**config.mk**
```make
export PLATFORM = asap7
export DESIGN_NAME = fifo_read_controller_flat
export DESIGN_NICKNAME = d
export VERILOG_FILES = /design/src/rtl/fifo_read_controller_if.sv /design/src/rtl/fifo_read_controller.sv /design/src/flat_wrapper.sv
export SDC_FILE = /design/constraint.sdc
export NUM_CORES = 1
export LEC_CHECK = 0
export ABC_CLOCK_PERIOD_IN_PS = 1460
export BUFFER_PORTS_ARGS = -buffer_cell BUFx2_ASAP7_75t_R
export CORE_ASPECT_RATIO = 1.5
export CORE_UTILIZATION = 59
export CORNER = WC
export CTS_BUF_LIST = BUFx4_ASAP7_75t_R
export DETAILED_ROUTE_END_ITERATION = 16
export PLACE_DENSITY_LB_ADDON = 0.1
export SLEW_MARGIN = 20
export SYNTH_ARGS = -nofsm -noshare
export SYNTH_HDL_FRONTEND = slang
export SYNTH_SLANG_ARGS = --single-unit
```
**constraint.sdc**
```tcl
# times in ps, capacitances in fF
create_clock -name clk -period 1460 [get_ports clk]
set_input_delay 219 -clock clk [delete_from_list [all_inputs] [get_ports clk]]
set_output_delay 219 -clock clk [all_outputs]
set_load 5 [all_outputs]
```
**src/rtl/fifo_read_controller_if.sv**
```systemverilog
// Read-side FIFO controller bus: write-pointer input, RAM read port, valid/ready output stream.
// master = controller side, slave = surrounding logic (RAM, synchronizer, consumer).
interface fifo_read_controller_if #(
  parameter int unsigned ADDR_WIDTH = 4,
  parameter int unsigned DATA_WIDTH = 8
);
  logic [ADDR_WIDTH:0]   wr_ptr_sync;
  logic [ADDR_WIDTH:0]   rd_ptr;
  logic                  ram_rd_en;
  logic [ADDR_WIDTH-1:0] ram_rd_addr;
  logic [DATA_WIDTH-1:0] ram_rd_data;
  logic [DATA_WIDTH-1:0] out_data;
  logic                  out_valid;
  logic                  out_ready;
  logic [ADDR_WIDTH:0]   words_avail;
  logic                  empty;

  modport master (
    input  wr_ptr_sync,
    input  ram_rd_data,
    input  out_ready,
    output rd_ptr,
    output ram_rd_en,
    output ram_rd_addr,
    output out_data,
    output out_valid,
    output words_avail,
    output empty
  );

  modport slave (
    output wr_ptr_sync,
    output ram_rd_data,
    output out_ready,
    input  rd_ptr,
    input  ram_rd_en,
    input  ram_rd_addr,
    input  out_data,
    input  out_valid,
    input  words_avail,
    input  empty
  );
endinterface

```
**src/rtl/fifo_read_controller.sv**
```systemverilog
// Read-domain side of the dual-clock frame FIFO: fetches words from a synchronous-read RAM
// and presents them through a 2-entry (head + skid) valid/ready output buffer.
module fifo_read_controller #(
  parameter int unsigned ADDR_WIDTH = 4,
  parameter int unsigned DATA_WIDTH = 8
) (
  input  logic                         clk,
  input  logic                         rst,
  fifo_read_controller_if.master       bus_io
);

  typedef enum logic [1:0] {StEmpty, StOne, StTwo} state_e;

  state_e                state_q, state_d;
  logic [DATA_WIDTH-1:0] head_q, head_d;
  logic [DATA_WIDTH-1:0] skid_q, skid_d;
  logic                  inflight_q, inflight_d;
  logic [ADDR_WIDTH:0]   rd_ptr_q, rd_ptr_d;

  logic [ADDR_WIDTH:0]   words_avail;
  logic                  empty;
  logic                  pop;
  logic                  fill;
  logic                  fetch;
  logic [1:0]            entries;
  logic [2:0]            occupancy;

  // Fetch decision: a fetch is allowed only if the word it returns is guaranteed a free slot.
  always_comb begin
    words_avail = bus_io.wr_ptr_sync - rd_ptr_q;
    empty       = (words_avail == '0);
    unique case (state_q)
      StEmpty: entries = 2'd0;
      StOne:   entries = 2'd1;
      StTwo:   entries = 2'd2;
      default: entries = 2'd0;
    endcase
    pop       = (state_q != StEmpty) && bus_io.out_ready;
    fill      = inflight_q;
    occupancy = {1'b0, entries} + {2'b00, inflight_q};
    fetch     = !rst && !empty && (occupancy < (3'd2 + {2'b00, pop}));
  end

  // Buffer next-state: returned data lands in the first entry still free after any pop.
  always_comb begin
    state_d    = state_q;
    head_d     = head_q;
    skid_d     = skid_q;
    inflight_d = fetch;
    rd_ptr_d   = rd_ptr_q + {{ADDR_WIDTH{1'b0}}, fetch};
    unique case (state_q)
      StEmpty: begin
        if (fill) begin
          head_d  = bus_io.ram_rd_data;
          state_d = StOne;
        end
      end
      StOne: begin
        if (fill && pop) begin
          head_d = bus_io.ram_rd_data;
        end else if (fill) begin
          skid_d  = bus_io.ram_rd_data;
          state_d = StTwo;
        end else if (pop) begin
          state_d = StEmpty;
        end
      end
      StTwo: begin
        if (pop) begin
          head_d = skid_q;
          if (fill) begin
            skid_d = bus_io.ram_rd_data;
          end else begin
            state_d = StOne;
          end
        end
      end
      default: state_d = StEmpty;
    endcase
  end

  always_ff @(posedge clk) begin
    if (rst) begin
      state_q    <= StEmpty;
      head_q     <= '0;
      skid_q     <= '0;
      inflight_q <= 1'b0;
      rd_ptr_q   <= '0;
    end else begin
      state_q    <= state_d;
      head_q     <= head_d;
      skid_q     <= skid_d;
      inflight_q <= inflight_d;
      rd_ptr_q   <= rd_ptr_d;
    end
  end

  always_comb begin
    bus_io.rd_ptr      = rd_ptr_q;
    bus_io.ram_rd_en   = fetch;
    bus_io.ram_rd_addr = rst ? '0 : rd_ptr_q[ADDR_WIDTH-1:0];
    bus_io.out_data    = head_q;
    bus_io.out_valid   = (state_q != StEmpty);
    bus_io.words_avail = words_avail;
    bus_io.empty       = empty;
  end

endmodule
```
**src/flat_wrapper.sv**
```systemverilog
// flat-port wrapper written by rule: the top's interface ports become plain ports
module fifo_read_controller_flat 
#(
  parameter int unsigned ADDR_WIDTH = 4,
  parameter int unsigned DATA_WIDTH = 8
)
  (clk, rst, bus_io_wr_ptr_sync, bus_io_ram_rd_data, bus_io_out_ready, bus_io_rd_ptr, bus_io_ram_rd_en, bus_io_ram_rd_addr, bus_io_out_data, bus_io_out_valid, bus_io_words_avail, bus_io_empty);
  fifo_read_controller_if #(.ADDR_WIDTH(ADDR_WIDTH), .DATA_WIDTH(DATA_WIDTH)) bus_io_i ();
  input  logic clk;
  input  logic rst;
  input wire logic [$bits(bus_io_i.wr_ptr_sync)-1:0] bus_io_wr_ptr_sync;
  input wire logic [$bits(bus_io_i.ram_rd_data)-1:0] bus_io_ram_rd_data;
  input wire logic [$bits(bus_io_i.out_ready)-1:0] bus_io_out_ready;
  output wire logic [$bits(bus_io_i.rd_ptr)-1:0] bus_io_rd_ptr;
  output wire logic [$bits(bus_io_i.ram_rd_en)-1:0] bus_io_ram_rd_en;
  output wire logic [$bits(bus_io_i.ram_rd_addr)-1:0] bus_io_ram_rd_addr;
  output wire logic [$bits(bus_io_i.out_data)-1:0] bus_io_out_data;
  output wire logic [$bits(bus_io_i.out_valid)-1:0] bus_io_out_valid;
  output wire logic [$bits(bus_io_i.words_avail)-1:0] bus_io_words_avail;
  output wire logic [$bits(bus_io_i.empty)-1:0] bus_io_empty;
  assign bus_io_i.wr_ptr_sync = bus_io_wr_ptr_sync;
  assign bus_io_i.ram_rd_data = bus_io_ram_rd_data;
  assign bus_io_i.out_ready = bus_io_out_ready;
  assign bus_io_rd_ptr = bus_io_i.rd_ptr;
  assign bus_io_ram_rd_en = bus_io_i.ram_rd_en;
  assign bus_io_ram_rd_addr = bus_io_i.ram_rd_addr;
  assign bus_io_out_data = bus_io_i.out_data;
  assign bus_io_out_valid = bus_io_i.out_valid;
  assign bus_io_words_avail = bus_io_i.words_avail;
  assign bus_io_empty = bus_io_i.empty;
  fifo_read_controller #(.ADDR_WIDTH(ADDR_WIDTH), .DATA_WIDTH(DATA_WIDTH)) u_core (.clk(clk), .rst(rst), .bus_io(bus_io_i));
endmodule
```
==> metrics.md, run 1 <==
| Metric | Value |
|---|---|
| CTS root buf | BUFx4 |
| 1st-pass router iterations | 3 |
| Fin Hold WS | 116 ps |
| Max-slew headroom | 0.272 |
| Pint | 26.8 uW |
| Wire length on M3 | 187 um |
| Drt via density | 5.83 |
| Max Slew Vio Count | 0 |
| CP Class | input pin to primary output |
| H-tree depth | 1 |
| Routed M2 length | 120 um |
| DR DRC count | 0 |
| Crit path time final | 893 ps |
| VDD IR max | 0.714 mV |
| CTS Buffer Depth | 2 |
| List of most frequent post-synthesis cells | DFFHQNx1 (24), NAND2x1 (22), OA211x2 (19) |
| Top sig layer | M5 |
| Nets | 207 |
| Crit path max fanout | 8 |
| Max Cap Viol | 0 |
| Worst-path clk slew | 35 ps |
| Final instance area | 23.8 um2 |
| Max incr delay on CP | 91 ps |
| Area share of the largest cell type after synthesis | 0.340 |
| Startpoint Class | input pin |
| Async set or reset register ratio after synthesis | 0 |
| Antenna diode instance count | 0 |
| Tightest Pin Transition | 233 ps |
| CTS Buf Count | 3 |
| Row count | 26 |
| Outcome | finished clean |
| Crit path max-delay cell type | OR3x1 |
| Post-CTS setup buffer count | 0 |
| Final wirelength | 359 um |
| CP cell instances | BUFx2 > NOR2x1 > FAx1 > XNOR2x1 > XNOR2x2 > OR3x1 > OR3x1 > AND4x2 > BUFx2 |
| Post-Synthesis Cell Area | 20.6 um2 |
| RSZ-0062 raised after global routing | no |
| P per Cell Area | 1720 mW/mm2 |
| Crit end category | primary output |
| ANT nets after route | 0 |
| Leading area contributor after synthesis | DFFHQNx1 |
| Final Core Density | 0.712 |
| CP delay by family, top | simple AND/OR/NAND/NOR gates |
| Placed Area | 23.5 um2 |
| DR WL M4 | 33 um |
| Die area | 63.0 um2 |
| Combinational cell fraction of total power | 0.368 |
| Hold Vio Cnt, Final | 0 |
| Count leader, synth | DFFHQNx1 |
| CTS tree | done |
| First-pass GRT wire length | 574 um |
| Achievable Freq | 1120 MHz |
| Post-DP HPWL | 286 um |
| Final setup fails | 0 |
| Post-Synthesis Cells | 163 |
| Die X | 6.82 um |
| Seq pwr share | 0.458 |
| Final TNS setup | 0 ps |
| Final period utilization | 0.612 |
| Syn. warnings | 1 |
| Critical Path RT | 1241 ps |
| CTS Hold Buffers Added | 0 |
| Total number of vias | 1400 |
| Overall Global Routing Usage | 0.0705 |
| GPL Wtd Cong | 0.519 |
| Core Region | 33.4 um2 |
| Switching share of power | 0.337 |
| Vias in the first global route | 1341 |
| Hold Crit Class | register to register |
| Die Ht | 9.24 um |
| Filler cells | 198 |
| Critical path arrival | 674 ps |
| 1st-iter DRT viols | 27 |
| Synthesized area per cell | 0.126 um2 |
| Initial cell density of the core | 0.618 |
| Largest net degree at the start of global routing | 26 |
| Worst skew pair latency | 75 ps |
| # port buffers | 40 |
| Distinct cells, synth | 29 |
| Total gr overflow | 0 |
| Syn nets | 180 |
| Register area share after synthesis | 0.340 |
| Ys flop type | DFFHQNx1 |
| I/O pins | 41 |
| Cts repair resizes | 0 |
| Synth Register Bits | 24 |
| Clk network pwr share | 0.174 |
| Sink Count | 24 |
| Layout cell share with drive strength beyond 1 | 0.489 |
| Area contributors post-synth | DFFHQNx1 (34%), OA211x2 (11%), NAND2x1 (9.3%), NOR2x1 (5.5%), BUFx2 (5.0%) |
| Static leakage power | 0.292 uW |
| Net Switching | 13.8 uW |
| CP bufs+invs | 2 |
| Clock skew | 3.51 ps |
| DR WL/cell | 1.50 um |
| Area grow syn2layout | 15.4% |
-- power groups by stage --
stage	combinational [uW]	sequential, uW	clock [uW]
2_1_floorplan	13.1	18.7	0
3_3_place_gp	14.9	19.3	0
3_5_place_dp	15.1	19.3	0
4_1_cts	15.1	18.7	7.25
5_1_grt	15.6	18.8	7.61
6_report	15.0	18.7	7.12
-- final timing paths --
path	from	end	slack (ps)	cells past startpoint
max	bus_io_wr_ptr_sync[0]	bus_io_ram_rd_en	567	9
min	u_core.bus_io.out_data[0]$_SDFFE_PP0P_	u_core.bus_io.out_data[0]$_SDFFE_PP0P_	116	2
max reg2reg	u_core.bus_io.rd_ptr[1]$_SDFF_PP0_	u_core.bus_io.rd_ptr[4]$_SDFF_PP0_	844	9
min reg2reg	u_core.bus_io.out_data[0]$_SDFFE_PP0P_	u_core.bus_io.out_data[0]$_SDFFE_PP0P_	116	2
-- registers in the layout, summed over array words and instances, names as in the netlist --
signal                  cells
u_core.fill                 1
u_core.skid_q               8
u_core.bus_io.rd_ptr        5
u_core.bus_io.out_data      8
u_core.state_q              2
-- layout make-up --
| type | instances | area [um2] | area share |
|---|---|---|---|
| Multi-Input combinational cell | 103 | 11.2 | 0.470 |
| Sequential cell | 24 | 7.00 | 0.294 |
| Inverter | 18 | 0.860 | 0.0362 |
| Timing Repair Buffer | 40 | 2.92 | 0.123 |
| Tap cell | 52 | 1.52 | 0.0638 |
| Clock buffer | 3 | 0.306 | 0.0129 |
-- kinds of logic (layout without fill, tap and decap cells) --
logic type      count (synthesis)  count (layout)  synth area share
simple gates                   54              54             0.238
compound gates                 38              38             0.217
buf+inv                        36              61             0.118
flops                          24              24             0.340
fa+ha+maj                       3               3            0.0226
xor+xnor                        8               8            0.0637
-- cell usage in the layout (no fill, tap or decap), types with 2 or more instances in the layout --
cell type / Yosys / layout
AND2x2: 3 / 3
BUFx4: 0 / 3
INVx1: 17 / 17
AO31x2: 2 / 2
OA21x2: 8 / 8
AND3x2: 3 / 3
NAND2x1: 22 / 22
XNOR2x1: 2 / 2
BUFx2: 14 / 40
NOR2x1: 13 / 13
DFFHQNx1: 24 / 24
OR3x1: 4 / 4
MAJx2: 2 / 2
OA211x2: 19 / 19
XNOR2x2: 5 / 5
OR4x1: 2 / 2
AND3x1: 2 / 2
AND4x2: 2 / 2
AO21x1: 6 / 6
-- routing by layer --
metal  vias to the layer above  global-route usage
M1                         586                   -
M2                         731               0.139
M3                          61               0.146
M4                          22              0.0269
M5                           0              0.0286
M6                           0                   0
M7                           -                   0
-- stage by stage --
step / std cells / setup slack, ps / power, uW
4_1_cts: 240 / 566 / 41.1
5_1_grt: 240 / 554 / 42.0
3_5_place_dp: 237 / 567 / 34.4
6_report: 240 / 567 / 40.8
2_1_floorplan: 163 / 656 / 31.8
3_3_place_gp: 237 / 575 / 34.2
-- worst min-delay path, stage by stage (launching register included) --
cell and delay, ps:
DFFHQNx1 82, NOR2x1 21, OA21x2 36
No activity file was read; power rests on OpenSTA's default activity.
==> run 2, diff against run 1 <==
ABC_AREA = 1   (was default)
ABC_CLOCK_PERIOD_IN_PS = 820   (was 1460)
CORE_UTILIZATION = 51   (was 59)
clock period = 820 ps   (was 1460 ps; I/O delays follow)
==> run 2 against run 1 <==
Register-to-register slack worse by 600 ps. Global-route usage down 0.59 points. First-iteration DRC count down 78%. Power rose to 3.4 times the previous value. Sequential cell count unchanged. Final cell count up 20%. Critical path type is now register to primary output. Largest cell class unchanged. Largest power group is now combinational logic.
==> metrics.md, run 2 <==
| Metric | Value |
|---|---|
| Outcome | finished clean |
| DR WL/cell | 1.37 um (-8.3%) |
| Area contributors post-synth | DFFHQNx1 (29%), NAND2x1 (13%), OA211x2 (7.7%), NOR2x1 (5.7%), BUFx2 (5.7%) |
| CP delay by family, top | flip-flops |
| Count leader, synth | NAND2x1 |
| 1st-iter DRT viols | 6 (-78%) |
| P per Cell Area | 5050 mW/mm2 (+190%) |
| Critical Path RT | 697 ps (-544 ps) |
| Layout cell share with drive strength beyond 1 | 0.398 (-0.0911) |
| Achievable Freq | 1380 MHz |
| Final period utilization | 0.885 |
| CTS Hold Buffers Added | 0 (unchanged) |
| 1st-pass router iterations | 3 (unchanged) |
| Worst skew pair latency | 76 ps (about the same) |
| Filler cells | 271 (+37%) |
| Ys flop type | DFFHQNx1 |
| Die X | 7.64 um (+12%) |
| Async set or reset register ratio after synthesis | 0 (unchanged) |
| Antenna diode instance count | 0 (unchanged) |
| CTS root buf | BUFx4 |
| Max Cap Viol | 0 (unchanged) |
| Critical R2R Launch | u_core.bus_io.rd_ptr[1]$_SDFF_PP0_ |
| Initial cell density of the core | 0.518 (-0.0993) |
| Overall Global Routing Usage | 0.0647 (-0.00586) |
| Static leakage power | 0.294 uW (+0.99%) |
| ANT nets after route | 0 (unchanged) |
| DR DRC count | 0 (unchanged) |
| Post-Synthesis Cells | 208 (+28%) |
| Synthesized area per cell | 0.117 um2 (-7.3%) |
| Cts repair resizes | 0 (unchanged) |
| Max-slew headroom | 0.360 (+0.0876) |
| Area grow syn2layout | 11.4% |
| Max Slew Vio Count | 0 (unchanged) |
| Most frequent cells in the layout | BUFx2 (40), NAND2x1 (37), INVx1 (30) |
| CP Class | register to primary output |
| Routed M2 length | 133 um (+11%) |
| Hold Crit Class | input pin to register |
| # port buffers | 40 (unchanged) |
| Crit path max fanout | 7 (-1) |
| Max incr delay on CP | 136 ps (+45 ps) |
| Register area share after synthesis | 0.287 (-0.0524) |
| Fin cells | 288 (+20%) |
| Die Ht | 10.5 um (+13%) |
| Final wirelength | 395 um (+10%) |
| Row count | 31 (+19%) |
| First-pass GRT wire length | 681 um (+19%) |
| Critical path's most frequent cell | AOI21x1 |
| Final TNS setup | 0 ps (unchanged) |
| DP Cell Count | 284 (+20%) |
| Total number of vias | 1608 (+15%) |
| Tightest Pin Transition | 205 ps (-28.0 ps) |
| Synth Register Bits | 24 (unchanged) |
| CTS Buf Count | 3 (unchanged) |
| Clock skew | 3.96 ps (+0.452 ps) |
| CTS Buffer Depth | 2 (unchanged) |
| CP bufs+invs | 2 (unchanged) |
| List of most frequent post-synthesis cells | NAND2x1 (37), INVx1 (30), DFFHQNx1 (24) |
| VDD IR max | 2.02 mV (+180%) |
| Vias in the first global route | 1659 (+24%) |
| RSZ-0062 raised after global routing | no |
| Leading area contributor after synthesis | DFFHQNx1 |
| H-tree depth | 1 (unchanged) |
| Crit path max-delay cell type | DFFHQNx1 |
| Area share of the largest cell type after synthesis | 0.287 (-0.0524) |
| CTS tree | done |
| DR WL M4 | 25 um (-24%) |
| Final WS setup | 94.5 ps (-472 ps) |
| Crit path from | u_core.bus_io.rd_ptr[1]$_SDFF_PP0_ |
| Post-Synthesis Cell Area | 24.4 um2 (+18%) |
| Crit end category | primary output |
| Hold Crit Start | rst |
| Syn. warnings | 1 (unchanged) |
| Total gr overflow | 0 (unchanged) |
| CP cell instances | INVx1 > FAx1 > OAI21x1 > NAND3x1 > AOI21x1 > OR2x2 > AOI21x1 > BUFx2 |
| Syn nets | 225 (+25%) |
| Hold Vio Cnt, Final | 0 (unchanged) |
| Crit path time final | 725 ps |
| Sink Count | 24 (unchanged) |
| Distinct cells, synth | 30 (+3.4%) |
| Core Region | 47.0 um2 (+41%) |
| Critical path arrival | 602 ps (-72 ps) |
| Wire length on M3 | 213 um (+14%) |
| Post-CTS setup buffer count | 0 (unchanged) |
| Die area | 80.0 um2 (+27%) |
| Worst-path clk slew | 39 ps (+3 ps) |
| GPL Wtd Cong | 0.526 (+1.4%) |
| DP Worst Slack | 183 ps (-383 ps) |
| Commonest non-fill, non-tap cell in the layout | BUFx2 |
| Startpoint Class | register |
| Nets | 244 (+18%) |
| I/O pins | 41 (unchanged) |
| Final setup fails | 0 (unchanged) |
| Largest net degree at the start of global routing | 19 (-27%) |
| Drt via density | 5.58 (-4.3%) |
| Post-DP HPWL | 332 um (+16%) |
## run 2: stage by stage
| stage | power (uW) | hold slack (ps) | area [um2] | utilization |
|---|---|---|---|---|
| floorplan | 121 | 112 | 24.4 | - |
| global placement | 124 | 114 | 26.8 | 0.569 |
| detailed placement | 125 | 113 | 26.8 | 0.569 |
| CTS | 138 | 84.1 | 27.1 | 0.578 |
| global route | 143 | 86.5 | 27.1 | 0.578 |
| finish | 137 | 83.6 | 27.1 | 0.578 |
## run 2: path summary, 6_finish.rpt
kind | to | slack [ps] | depth (start not counted)
setup / recovery | bus_io_ram_rd_en | 95 | 8
hold / removal | u_core.state_q[1]$_SDFFE_PP0P_ | 84 | 2
setup reg to reg | u_core.bus_io.rd_ptr[2]$_SDFF_PP0_ | 248 | 11
hold reg to reg | u_core.bus_io.out_data[0]$_SDFFE_PP0P_ | 114 | 2
## run 2: kinds of logic after synthesis
| family | share of synthesized area |
|---|---|
| AO/OA/AOI/OAI | 0.210 |
| XOR/XNOR | 0.0539 |
| flip-flops | 0.287 |
| adder cells (fa/ha/maj) | 0.00838 |
| buffers and inverters | 0.159 |
| AND/OR/NAND/NOR | 0.282 |
## run 2: layout make-up
type / count / area [um2] / share of cell area
Clock inverter: 1 / 0.0729 / 0.00269
Timing Repair Buffer: 40 / 2.92 / 0.107
Inverter: 34 / 1.55 / 0.0569
Sequential cell: 24 / 7.00 / 0.258
Multi-Input combinational cell: 124 / 13.5 / 0.497
Clock buffer: 3 / 0.306 / 0.0113
Tap cell: 62 / 1.81 / 0.0666
## run 2: power by group
| part | internal (uW) | switching (uW) |
|---|---|---|
| Combinational | 30.4 | 43.6 |
| Sequential | 41.7 | 7.37 |
| Clock | 5.60 | 8.12 |
## run 2: layer usage
metal	GRT usage	part of all wire	vias to the layer above
M1	-	-	666
M2	0.119	0.34	856
M3	0.143	0.54	68
M4	0.0165	0.063	18
M5	0.0337	0.058	0
M6	0	0	0
M7	0	0	-
## run 2: worst register-to-register path, delay by kind of cell, from the launching register on
family,cells,stage delay [ps]
AOI/OAI and AO/OA,4,122
buffers and inverters,2,87
xor gates and xnor gates,1,50
DFF,1,136
and+or+nand+nor,3,83
adders and majority gates,1,77
==> run 3, diff against run 2 <==
CORE_UTILIZATION = 30   (was 51)
==> run 3 against run 2 <==
Clock skew rose by 1.9 ps. Sequential cell count did not move. Setup slack improved by 4.5 ps. Sequential power barely moved. Design area rose by 1.9%. First-iteration DRC count rose to 2.8 times the previous value. Routed wire length rose by 8.6%. Worst hold slack got worse by 2.5 ps. Register-to-register slack improved by 3 ps. Largest power group unchanged. Count of clock-buffer cells in the layout did not move.
==> metrics.md, run 3 (synthesis results as in run 2) <==
| Metric | Value |
|---|---|
| H-tree depth | 1 (unchanged) |
| Final wirelength | 429 um (+8.6%) |
| Sink Count | 24 (unchanged) |
| Commonest non-fill, non-tap cell in the layout | BUFx2 |
| Nets | 244 (unchanged) |
| DR DRC count | 0 (unchanged) |
| Final period utilization | 0.879 (-0.00552) |
| Max Slew Vio Count | 0 (unchanged) |
| Crit path max-delay cell type | DFFHQNx1 |
| Die Ht | 13.0 um (+25%) |
| Worst skew pair latency | 78 ps (+2 ps) |
| Final setup fails | 0 (unchanged) |
| CTS Buf Count | 3 (unchanged) |
| Startpoint Class | register |
| Worst hold path depth | 2 (unchanged) |
| Crit end category | primary output |
| VDD IR max | 0.902 mV (-55%) |
| Max incr delay on CP | 137 ps (about the same) |
| Area grow syn2layout | 13.6% |
| GPL Wtd Cong | 0.537 (+2.0%) |
| DP Cell Count | 302 (+6.3%) |
| Core Region | 78.7 um2 (+67%) |
| Post-DP HPWL | 346 um (+4.0%) |
| Drt via density | 5.05 (-9.6%) |
| Row count | 40 (+29%) |
| DR WL/cell | 1.40 um (+2.2%) |
| Max Cap Viol | 0 (unchanged) |
| Tightest Pin Transition | 207 ps (+2.17 ps) |
| Initial cell density of the core | 0.309 (-0.209) |
| I/O pins | 41 (unchanged) |
| Hold Crit Class | input pin to register |
| 1st-pass router iterations | 3 (unchanged) |
| Hold Vio Cnt, Final | 0 (unchanged) |
| Critical path's most frequent cell | AOI21x1 |
| First-pass GRT wire length | 715 um (+5.0%) |
| RSZ-0062 raised after global routing | no |
| Clock skew | 5.87 ps (+1.90 ps) |
| CP Class | register to primary output |
| CP cell instances | INVx1 > FAx1 > OAI21x1 > NAND3x1 > AOI21x1 > OR2x2 > AOI21x1 > BUFx2 |
| Worst-path clk slew | 42 ps (+3 ps) |
| Cts repair resizes | 0 (unchanged) |
| P per Cell Area | 4960 mW/mm2 (-1.8%) |
| 1st-iter DRT viols | 17 (+11) |
| Final TNS setup | 0 ps (unchanged) |
| Overall Global Routing Usage | 0.0463 (-0.0184) |
| Most frequent cells in the layout | BUFx2 (40), NAND2x1 (37), INVx1 (30) |
| Post-CTS setup buffer count | 0 (unchanged) |
| Crit path max fanout | 7 (unchanged) |
| Max-slew headroom | 0.353 (-0.00679) |
| Fin cells | 306 (+6.3%) |
| Register-to-Register Path Depth | 11 (unchanged) |
| Static leakage power | 0.294 uW (unchanged) |
| Crit path time final | 721 ps (-4.53 ps) |
| Total gr overflow | 0 (unchanged) |
| Overall Power | 137 uW (about the same) |
| # port buffers | 40 (unchanged) |
| Critical Path RT | 697 ps (about the same) |
| Total number of vias | 1544 (-4.0%) |
| ANT nets after route | 0 (unchanged) |
| Die X | 9.36 um (+22%) |
| Layout cell share with drive strength beyond 1 | 0.398 (unchanged) |
| Die area | 122 um2 (+53%) |
| Filler cells | 428 (+58%) |
| Achievable Freq | 1390 MHz (+0.63%) |
| CTS Hold Buffers Added | 0 (unchanged) |
| Antenna diode instance count | 0 (unchanged) |
| Outcome | finished clean |
| CTS root buf | BUFx4 |
| CTS Buffer Depth | 2 (unchanged) |
| Largest net degree at the start of global routing | 19 (unchanged) |
| Vias in the first global route | 1576 (-5.0%) |
| CTS tree | done |
| Critical path arrival | 598 ps (-5 ps) |
run 3: worst paths after layout:
check / slack (ps) / end / from
hold / removal: 81 / u_core.state_q[1]$_SDFFE_PP0P_ / rst
setup / recovery: 99 / bus_io_ram_rd_en / u_core.bus_io.rd_ptr[1]$_SDFF_PP0_
setup reg to reg: 251 / u_core.bus_io.rd_ptr[2]$_SDFF_PP0_ / u_core.bus_io.rd_ptr[1]$_SDFF_PP0_
hold reg to reg: 113 / u_core.bus_io.out_data[0]$_SDFFE_PP0P_ / u_core.bus_io.out_data[0]$_SDFFE_PP0P_
run 3: layout make-up:
type | instances | area [um2] | share of cell area
clock buffers | 3 | 0.306 | 0.0111
clock inverters | 1 | 0.0729 | 0.00263
inverters | 34 | 1.55 | 0.0558
multi-input cells | 124 | 13.5 | 0.488
flip-flops and latches | 24 | 7.00 | 0.253
well taps | 80 | 2.33 | 0.0843
repair buffers | 40 | 2.92 | 0.105
run 3: power breakdown:
part,internal [uW],leakage [uW],switching [uW]
Clock,5.61,0.00601,8.45
Sequential,41.7,0.0656,7.36
Combinational,30.4,0.223,43.4
run 3: per-stage QoR:
step                hold WS, ps  area (um2)  worst slack [ps]  utilization
global route               82.5        27.7              63.5        0.351
finish                     81.1        27.7              99.1        0.351
CTS                        81.4        27.7              89.4        0.351
global placement            114        27.3               191        0.347
floorplan                   112        24.4               250            -
detailed placement          114        27.3               184        0.347
run 3: per-layer routing:
metal  track usage  routed length, um
M6               0                  0
M3           0.101                220
M5          0.0165                 18
M4          0.0184                 33
M7               0                  0
M2          0.0885                156
run 3: critical path, delay by kind of cell, from the launching register on:
family	cells	cell delay, ps
AOI/OAI and AO/OA	3	110
DFF	1	137
adders and majority gates	1	76
buffers and inverters	2	119
and+or+nand+nor	2	77
